<file path="src/rtl/fetch_unit.sv">
// Instruction-fetch stage: owns the PC, keeps one request outstanding to instruction
// memory, parks a response in a one-entry skid buffer while decode stalls.
module fetch_unit #(
  parameter logic [15:0] RESET_PC  = 16'h0000,
  parameter logic [15:0] NOP_INSTR = 16'h0800
) (
  input  logic        clk,
  input  logic        rst,
  output logic        imem_req,
  output logic [15:0] imem_addr,
  input  logic        imem_done,
  input  logic [15:0] imem_rdata,
  input  logic        id_stall,
  input  logic        redirect,
  input  logic [15:0] redirect_pc,
  output logic [15:0] outInstruct,
  output logic [15:0] outPlusTwoPC,
  output logic        out_valid,
  output logic        halted,
  output logic        err
);

  typedef enum logic [2:0] {
    S_FETCH,
    S_WAIT,
    S_HOLD,
    S_DRAIN,
    S_STOP
  } state_t;

  state_t      state_q, state_d;
  logic [15:0] pc_q, pc_d;
  logic [15:0] out_instr_q, out_instr_d;
  logic [15:0] out_pc2_q, out_pc2_d;
  logic        out_valid_q, out_valid_d;
  logic [15:0] skid_instr_q, skid_instr_d;
  logic [15:0] skid_pc2_q, skid_pc2_d;
  logic        outstanding_q, outstanding_d;
  logic        halted_q, halted_d;
  logic        err_q, err_d;

  logic [15:0] pc_plus2;
  logic        load_en;
  logic [15:0] load_instr;
  logic [15:0] load_pc2;

  assign pc_plus2 = pc_q + 16'd2;

  always_comb begin
    state_d       = state_q;
    pc_d          = pc_q;
    out_instr_d   = out_instr_q;
    out_pc2_d     = out_pc2_q;
    out_valid_d   = out_valid_q;
    skid_instr_d  = skid_instr_q;
    skid_pc2_d    = skid_pc2_q;
    outstanding_d = outstanding_q;
    halted_d      = halted_q;
    err_d         = err_q;
    imem_req      = 1'b0;
    imem_addr     = pc_q;
    load_en       = 1'b0;
    load_instr    = imem_rdata;
    load_pc2      = pc_plus2;

    // With decode free and nothing new arriving, the output register shows a bubble.
    if (!id_stall) begin
      out_instr_d = NOP_INSTR;
      out_valid_d = 1'b0;
    end

    if (redirect) begin
      out_instr_d   = NOP_INSTR;
      out_valid_d   = 1'b0;
      skid_instr_d  = NOP_INSTR;
      skid_pc2_d    = 16'h0000;
      pc_d          = redirect_pc;
      halted_d      = 1'b0;
      outstanding_d = outstanding_q && !imem_done;
      if (redirect_pc[0]) begin
        err_d   = 1'b1;
        state_d = S_STOP;
      end else if (outstanding_q && !imem_done) begin
        state_d = S_DRAIN;
      end else begin
        state_d = S_FETCH;
      end
    end else begin
      case (state_q)
        S_FETCH: begin
          imem_req      = 1'b1;
          outstanding_d = 1'b1;
          state_d       = S_WAIT;
        end
        S_WAIT: begin
          if (imem_done) begin
            outstanding_d = 1'b0;
            if (id_stall) begin
              skid_instr_d = imem_rdata;
              skid_pc2_d   = pc_plus2;
              state_d      = S_HOLD;
            end else begin
              load_en = 1'b1;
            end
          end
        end
        S_HOLD: begin
          if (!id_stall) begin
            load_en      = 1'b1;
            load_instr   = skid_instr_q;
            load_pc2     = skid_pc2_q;
            skid_instr_d = NOP_INSTR;
            skid_pc2_d   = 16'h0000;
          end
        end
        S_DRAIN: begin
          if (imem_done) begin
            outstanding_d = 1'b0;
            state_d       = S_FETCH;
          end
        end
        S_STOP: begin
          // Only a response still owed from before an error stop is absorbed here.
          if (imem_done) outstanding_d = 1'b0;
        end
        default: state_d = S_FETCH;
      endcase

      if (load_en) begin
        out_instr_d = load_instr;
        out_pc2_d   = load_pc2;
        out_valid_d = 1'b1;
        pc_d        = pc_plus2;
        if (load_instr[15:11] == 5'b00000) begin
          halted_d = 1'b1;
          state_d  = S_STOP;
        end else begin
          state_d = S_FETCH;
        end
      end
    end
  end

  always_ff @(posedge clk or negedge rst) begin
    if (!rst) begin
      state_q       <= S_FETCH;
      pc_q          <= RESET_PC;
      out_instr_q   <= NOP_INSTR;
      out_pc2_q     <= 16'h0000;
      out_valid_q   <= 1'b0;
      skid_instr_q  <= NOP_INSTR;
      skid_pc2_q    <= 16'h0000;
      outstanding_q <= 1'b0;
      halted_q      <= 1'b0;
      err_q         <= 1'b0;
    end else begin
      state_q       <= state_d;
      pc_q          <= pc_d;
      out_instr_q   <= out_instr_d;
      out_pc2_q     <= out_pc2_d;
      out_valid_q   <= out_valid_d;
      skid_instr_q  <= skid_instr_d;
      skid_pc2_q    <= skid_pc2_d;
      outstanding_q <= outstanding_d;
      halted_q      <= halted_d;
      err_q         <= err_d;
    end
  end

  assign outInstruct  = out_instr_q;
  assign outPlusTwoPC = out_pc2_q;
  assign out_valid    = out_valid_q;
  assign halted       = halted_q;
  assign err          = err_q;

endmodule

</file>
<file path="config.mk">
export PLATFORM = asap7
export DESIGN_NAME = fetch_unit
export DESIGN_NICKNAME = d
export VERILOG_FILES = /design/src/rtl/fetch_unit.sv
export SDC_FILE = /design/constraint.sdc
export NUM_CORES = 1
export LEC_CHECK = 0
export BUFFER_PORTS_ARGS = -buffer_cell BUFx2_ASAP7_75t_R
export CAP_MARGIN = 25
export CORE_MARGIN = 1.5
export CORE_UTILIZATION = 50
export CORNER = TC
export CTS_CLUSTER_SIZE = 24
export DETAILED_ROUTE_END_ITERATION = 8
export GPL_ROUTABILITY_DRIVEN = 0
export PLACE_DENSITY = 0.86
export SLEW_MARGIN = 20
export SYNTH_ARGS = -nofsm -noshare
export SYNTH_HDL_FRONTEND = slang
export SYNTH_SLANG_ARGS = --single-unit
</file>
<file path="constraint.sdc">
# times in ps, capacitances in fF
create_clock -name clk -period 268 [get_ports clk]
set_clock_uncertainty 5 [all_clocks]
set_input_delay 26.8 -clock clk [delete_from_list [all_inputs] [get_ports clk]]
set_output_delay 26.8 -clock clk [all_outputs]
set_load 1 [all_outputs]
</file>
==> results of run 1 <==
power by group through the flow:
stage          Clock [W]  Combinational, W  Sequential (W)
6_report        0.000246          0.000581        0.000427
5_1_grt         0.000257          0.000606        0.000430
4_1_cts         0.000244          0.000527        0.000424
3_5_place_dp           0          0.000489        0.000435
3_3_place_gp           0          0.000482        0.000433
2_1_floorplan          0          0.000340        0.000430
cells by family (layout without fill, tap and decap cells):
logic type / Yosys count / after routing / share of synthesized area
buf+inv: 120 / 338 / 0.0953
flops: 87 / 87 / 0.498
simple gates: 98 / 99 / 0.134
other cells: 1 / 87 / 0.000660
xor+xnor: 10 / 10 / 0.0247
compound gates: 135 / 135 / 0.248
flip-flops by register name (all words and copies together), names as in the netlist:
signal / count
halted: 1
imem_addr: 16
skid_pc2_q: 16
outPlusTwoPC: 16
outInstruct: 16
err: 1
out_valid: 1
outstanding_q: 1
state_q: 3
skid_instr_q: 16
layer usage:
layer | vias up | share of wire
M2 | 2996 | 0.28
M5 | 0 | 0.052
M6 | 0 | 0
M4 | 96 | 0.14
M1 | 2057 | -
M7 | - | 0
M3 | 604 | 0.52
Yosys cell counts (6+ instances only):
master	instances	share of area
OR3x1	17	0.022
AOI21x1	13	0.023
AND2x2	10	0.013
AND3x1	14	0.018
XNOR2x2	8	0.019
AO22x2	19	0.042
OR2x2	10	0.013
INVx1	91	0.060
DFFASRHQNx1	87	0.50
OA211x2	15	0.026
OAI22x1	9	0.020
BUFx2	22	0.024
OAI21x1	6	0.011
AO21x1	28	0.037
NAND2x1	29	0.038
OA21x2	9	0.014
AO32x1	17	0.030
AO222x2	10	0.026
repair_timing:
item / 4_1_cts / 5_1_grt
setup buffers: 10 / 13
cloned: 1 / 5
gates resized for setup: 7 / 25
hold buffers: 67 / 0
pin swaps: 18 / 33
endpoints found under the hold margin: 91 / 0
endpoints found under the setup margin: 45 / 72
stage by stage:
stage	hold slack, ps	util	area (µm²)	worst slack, ps
global placement	43.7	0.629	81.6	-7.22
detailed placement	45.7	0.629	81.6	-10.5
floorplan	-4.87	-	70.6	-27.5
global route	0.971	0.709	92.0	-20.3
CTS	0.808	0.691	89.7	-11.0
finish	4.03	0.709	92.0	-17.5
path summary, 6_finish.rpt:
check / from / end / slack, ps / depth (start not counted)
min in group asynchronous: rst / skid_instr_q[11] / 19 / 5
max in group asynchronous: rst / imem_addr[11] / 160 / 5
min: redirect / skid_pc2_q[4] / 4 / 4
max reg2reg: imem_addr[2] / imem_addr[15] / -17 / 5
min reg2reg: err / err / 51 / 1
max: imem_addr[2] / imem_addr[15] / -17 / 5
area by class of cell:
cell class | instances | area, µm² | area share
clock buffer | 11 | 1.33 | 0.0144
timing repair buffer | 231 | 19.4 | 0.211
tie | 87 | 3.81 | 0.0414
clock inverter | 5 | 0.467 | 0.00507
sequential | 87 | 33.0 | 0.358
multi-input combinational | 244 | 27.5 | 0.299
inverter | 91 | 4.07 | 0.0442
tap | 84 | 2.45 | 0.0266
critical path, stage by stage, from the launching register on:
cell,delay [ps]
DFFASRHQNx1,68
OR4x2,50
OR3x2,42
OR4x1,45
XNOR2x1,27
AO222x2,43
==> run metrics, run 1 <==
outcome=finished, violations left; violated checks=setup timing; Netlist cell types=32; HP Class=in -> reg; Power, Total=0.00125 W; Switch Pwr=0.000479 W; final worst slack=-17.5 ps; Starting Density=0.510; die width=14.5 µm; Reg clk slew, reported paths=28 ps; area of the mapped netlist=66.2 µm²; CTS buffer count=9; global-route wire length before repair=2710 µm; Tmin final=285 ps; Syn Inst Count=451; Synth Area per Inst=0.147 µm²; die area=211 µm²; Post-synth ARST share=1.00; Max Cap Viol=0; most frequent cells in the layout=154 x BUFx2, 87 x INVx1, 87 x DFFASRHQNx1, 87 x TIEHIx1, 50 x BUFx3; relative slew slack=0.467; CTS Root Cell=BUFx4; clk sinks=87; Post-Place Cells=728; PortBufs=88; Max H-tree Level=3; Filler cells=513; FP Rows=42; remaining routing DRC violations=0; post-synthesis sequential area ratio=0.498; CP endpoint kind=flip-flop; routed len/inst=2.15 µm; Worst Tran Pin Value=171 ps; DRT iter0 DRCs=216; Pint=0.000775 W; die span in y=14.5 µm; P&R area growth vs syn=38.9%; Top FF cell, synth=DFFASRHQNx1; setup TNS=-454 ps; sequential fraction of design power=0.340; vias in the first global route=5352; Sw Share=0.382; Finish-stage setup viols=48; Clk pwr share=0.196; Crit Path Max Fanout=3; GR Util M2=0.211; Critical Path RT=324 ps; GR Overflow Total=0; Post-DP HPWL=1160 µm; Initial DRT Pass Iterations=4; fraction of layout cells with a size suffix above 1=0.455; Power Density=13600 nW/µm²; area of the core=130 µm²; Peak VDD IR=4860 µV; Final nets=788; Logic pwr share=0.463; unrepaired setup endpoints after global routing=yes; DRT M2 WL=508 µm; Synth Register Bits=87; CTS tree=done; DR WL M4=256 µm; Pleak=70.3 nW; GR Util M4=0.0233; largest net degree at the start of global routing=39; GR peak layer=M3; Slew Limit Fails=0; Cell Count, Final, Fillers Out=840; Hold Vio Cnt, Final=0; # IOs=89; final period utilization=1.07; Routed Antenna Nets=0; clk buf depth=2; WL M3=950 µm; Total Routing Usage GR=0.101; number of synthesis warnings=1; WP data arrival=342 ps; antenna cell count=0; CP Class=reg -> reg; M3 Use GR=0.215; fmax=3500 MHz; most frequent standard cell in the layout excluding fill and tap cells=BUFx2; total number of vias=5753; crit start category=flip-flop; Worst-Skew Late Latency=67 ps; vias per cell=6.85; drt total wl=1810 µm
Note: power is estimated with default switching activity, not from simulation.
==> inputs of run 2 (changes only) <==
--- a/config.mk
+++ b/config.mk
@@ -5,15 +5,15 @@
 export SDC_FILE = /design/constraint.sdc
 export NUM_CORES = 1
 export LEC_CHECK = 0
-export BUFFER_PORTS_ARGS = -buffer_cell BUFx2_ASAP7_75t_R
 export CAP_MARGIN = 25
 export CORE_MARGIN = 1.5
 export CORE_UTILIZATION = 50
 export CORNER = TC
 export CTS_CLUSTER_SIZE = 24
 export DETAILED_ROUTE_END_ITERATION = 8
+export DONT_BUFFER_PORTS = 1
 export GPL_ROUTABILITY_DRIVEN = 0
-export PLACE_DENSITY = 0.86
+export PLACE_DENSITY = 0.8
 export SLEW_MARGIN = 20
 export SYNTH_ARGS = -nofsm -noshare
 export SYNTH_HDL_FRONTEND = slang
==> run metrics, run 2 (synthesis gave the netlist of run 1 again) <==
Critical Path RT=323 ps; vias per cell=7.13; most frequent cells in the layout=89 x INVx1, 87 x BUFx2, 87 x DFFASRHQNx1, 87 x TIEHIx1, 44 x BUFx3; die area=211 µm²; drt total wl=1630 µm; Finish-stage setup viols=15; Starting Density=0.510; clk buf depth=2; final period utilization=1.03; WP data arrival=332 ps; Pleak=63.0 nW; antenna cell count=0; CP endpoint kind=flip-flop; routed len/inst=2.15 µm; Reg clk slew, reported paths=25 ps; violated checks=hold timing, setup timing; die span in y=14.5 µm; Total Routing Usage GR=0.0910; P&R area growth vs syn=29.4%; Peak VDD IR=4610 µV; Initial DRT Pass Iterations=5; remaining routing DRC violations=0; Worst-Skew Late Latency=66 ps; FP Rows=42; Slowest Stage Delay on Critical Path=63 ps; Tmin final=277 ps; Routed Antenna Nets=0; hold_ws=-52.0 ps; Post-DP HPWL=1050 µm; total number of vias=5415; Core Util, Final=0.660; HP Class=in -> reg; area of the core=130 µm²; Worst Tran Pin Value=189 ps; # IOs=89; Hold Vio Cnt, Final=45; Worst path slowest cell=DFFASRHQNx1; fmax=3610 MHz; GR Overflow Total=0; Filler cells=628; pre-CTS setup slack=-7.91 ps; outcome=finished, violations left; crit start category=flip-flop; Crit Path Max Fanout=3; largest net degree at the start of global routing=86; ordered cell list for the critical path=OR4x2 > OR3x2 > OR4x1 > XNOR2x1 > AO222x2; final worst slack=-8.76 ps; die width=14.5 µm; most frequent standard cell in the layout excluding fill and tap cells=INVx1; CP bufs+invs=0; unrepaired setup endpoints after global routing=yes; Power Density=13600 nW/µm²; global-route wire length before repair=2450 µm; CTS tree=done; DRT iter0 DRCs=141; fraction of layout cells with a size suffix above 1=0.384; clk sinks=87; vias in the first global route=4820; Top Family by Delay on Critical Path=simple AND/OR/NAND/NOR gates; Slew Limit Fails=0; CP Class=reg -> reg; Max Cap Viol=0; relative slew slack=0.409; Final nets=709; PortBufs=0; CTS Root Cell=BUFx4; CTS buffer count=9; Max H-tree Level=3
## run 2: changes by cell type in the layout (fill, tap and decap cells not counted), sizes merged
cell	before	now
AOI21	13	14
BUF	242	164
INV	96	93
NOR2	5	4
## run 2: worst paths after layout
| check | startpoint | endpoint | slack [ps] | depth (start not counted) |
|---|---|---|---|---|
| hold reg to reg | outPlusTwoPC[7] | outPlusTwoPC[7] | 51 | 1 |
| setup reg to reg | imem_addr[2] | imem_addr[15] | -9 | 5 |
| min in group asynchronous | rst | skid_instr_q[11] | 12 | 5 |
| setup / recovery | imem_addr[2] | imem_addr[15] | -9 | 5 |
| max in group asynchronous | rst | outPlusTwoPC[0] | 165 | 5 |
| hold / removal | redirect | skid_pc2_q[5] | -52 | 1 |
## run 2: through the flow
stage / cells / TNS [ps] / total power (W) / area (µm²)
floorplan: 537 / -239 / 0.000770 / 70.6
global placement: 633 / -17.3 / 0.000838 / 74.5
detailed placement: 633 / -55.7 / 0.000844 / 74.5
CTS: 738 / -33.4 / 0.00112 / 83.1
global route: 759 / -379 / 0.00121 / 85.7
finish: 759 / -47.7 / 0.00117 / 85.7
## run 2: power breakdown
part	internal, W	leakage, nW	switching (W)	total, W
clock network	0.000107	2.11	0.000127	0.000234
logic	0.000251	47.0	0.000253	0.000504
registers	0.000377	13.9	0.0000517	0.000429
## run 2: timing repair
item                       CTS  global route
cloned                       0            10
setup buffers                3            11
hold buffers                88             1
pin swaps                    8            27
setup endpoints to repair   25            73
hold endpoints to repair   156            48
## run 2: final cells by class
| class | count | area [µm²] | share of cell area |
|---|---|---|---|
| Clock inverter | 2 | 0.160 | 0.00187 |
| Timing Repair Buffer | 152 | 13.3 | 0.156 |
| Tie cell | 87 | 3.81 | 0.0444 |
| Multi-Input combinational cell | 244 | 27.4 | 0.320 |
| Clock buffer | 12 | 1.50 | 0.0175 |
| Sequential cell | 87 | 33.0 | 0.385 |
| Inverter | 91 | 4.02 | 0.0470 |
| Tap cell | 84 | 2.45 | 0.0286 |
## run 2: per-layer routing
metal	up-vias	track usage	routed length [µm]
M3	500	0.177	796
M7	-	0	0
M2	2944	0.200	506
M1	1897	-	-
M4	74	0.0340	240
M6	0	0	0
M5	0	0.0364	88
==> inputs of run 3 (changes only) <==
--- a/config.mk
+++ b/config.mk
@@ -9,6 +9,7 @@
 export CORE_MARGIN = 1.5
 export CORE_UTILIZATION = 50
 export CORNER = TC
+export CTS_BUF_LIST = BUFx2_ASAP7_75t_R BUFx4_ASAP7_75t_R BUFx8_ASAP7_75t_R
 export CTS_CLUSTER_SIZE = 24
 export DETAILED_ROUTE_END_ITERATION = 8
 export DONT_BUFFER_PORTS = 1
==> run metrics, run 3 (synthesis gave the netlist of run 1 again) <==
Starting Density=0.510; Critical path origin=imem_addr[2]; Final nets=700; Hold Vio Cnt, Final=24; Core Util, Final=0.650; antenna cell count=0; Peak VDD IR=3960 µV; Routed Antenna Nets=0; pre-CTS setup slack=-7.91 ps; largest net degree at the start of global routing=86; most frequent cells in the layout=88 x INVx1, 87 x DFFASRHQNx1, 87 x TIEHIx1, 85 x BUFx2, 39 x BUFx3; Initial DRT Pass Iterations=4; Pleak=60.8 nW; worst reg2reg path startpoint=imem_addr[2]; remaining routing DRC violations=0; outcome=finished, violations left; Critical Path Sink=imem_addr[15]; die width=14.5 µm; CTS Root Cell=BUFx4; WP data arrival=330 ps; area of the core=130 µm²; unrepaired setup endpoints after global routing=yes; routed len/inst=2.15 µm; CTS tree=done; hold_ws=-49.0 ps; Worst Tran Pin Value=193 ps; Reg clk slew, reported paths=25 ps; vias per cell=7.17; Filler cells=647; setup TNS=-46.4 ps; final period utilization=1.03; fraction of layout cells with a size suffix above 1=0.374; Slew Limit Fails=0; Worst R2R Setup Slack=-8 ps; worst r2r path cells=5; relative slew slack=0.395; Tmin final=276 ps; Crit Path Max Fanout=3; Power, Total=0.00112 W; HP Class=in -> reg; # IOs=89; clk sinks=87; fmax=3630 MHz; final worst slack=-7.54 ps; Critical Path RT=323 ps; DRT iter0 DRCs=97; total number of vias=5375; GR Overflow Total=0; crit start category=flip-flop; die span in y=14.5 µm; CP Class=reg -> reg; Post-DP HPWL=1050 µm; global-route wire length before repair=2450 µm; Total Routing Usage GR=0.0909; vias in the first global route=4821; violated checks=hold timing, setup timing; Max H-tree Level=3; reg2reg end=imem_addr[15]; most frequent standard cell in the layout excluding fill and tap cells=INVx1; P&R area growth vs syn=27.4%; drt total wl=1610 µm; PortBufs=0; Finish-stage setup viols=19; FP Rows=42; placed cell areas=74.5 µm²; die area=211 µm²; Max Cap Viol=0; Power Density=13200 nW/µm²; CTS buffer count=9; post-route cell area=84.4 µm²; Worst-Skew Late Latency=66 ps; CP endpoint kind=flip-flop; clk buf depth=2
run 3: critical path, cell delays in order, from the launching register on:
cell         delay, ps
DFFASRHQNx1         64
OR4x2               50
OR3x2               38
OR4x1               43
XNOR2x1             27
AO222x2             44
run 3: where the power goes:
| part | internal, W | switching [W] | total, W |
|---|---|---|---|
| Combinational | 0.000236 | 0.000248 | 0.000484 |
| Sequential | 0.000377 | 0.0000516 | 0.000429 |
| Clock | 0.0000782 | 0.000126 | 0.000204 |
run 3: what timing repair did:
action / CTS / global route
endpoints found under the setup margin: 24 / 72
cloned: 0 / 7
hold buffers: 88 / 1
setup buffers: 3 / 6
hold endpoints to repair: 156 / 40
pin swaps: 7 / 16
run 3: metal layers:
layer | up-vias | track usage | wire (µm)
M1 | 1879 | - | -
M2 | 2930 | 0.200 | 500
M3 | 489 | 0.176 | 788
M4 | 77 | 0.0346 | 235
M5 | 0 | 0.0370 | 85
M6 | 0 | 0 | 0
M7 | - | 0 | 0
run 3: how the worst min path moves through the flow:
stage	from	to	slack (ps)	depth (start not counted)
final	redirect	skid_pc2_q[5]	-49	1
after global routing	redirect	skid_pc2_q[4]	-53	1
after detailed placement	rst	outInstruct[8]	3	0
after floorplan	rst	outInstruct[11]	-5	0
after global placement	rst	outInstruct[6]	3	0
after CTS	redirect	skid_pc2_q[5]	-54	1
run 3: per-stage QoR:
stage               instances  hold WS [ps]
global route              750         -53.1
CTS                       738         -53.7
global placement          633          2.54
finish                    750         -49.0
detailed placement        633          2.70
floorplan                 537         -4.87
run 3: layout make-up:
class                   instances  area (µm²)  area share
multi-input cells             244        27.2       0.323
flip-flops and latches         87        33.0       0.391
inverters                      91        4.04      0.0478
clock inverters                 4       0.277     0.00328
clock buffers                  10        1.09      0.0130
tie cells                      87        3.81      0.0451
repair buffers                143        12.5       0.148
well taps                      84        2.45      0.0290
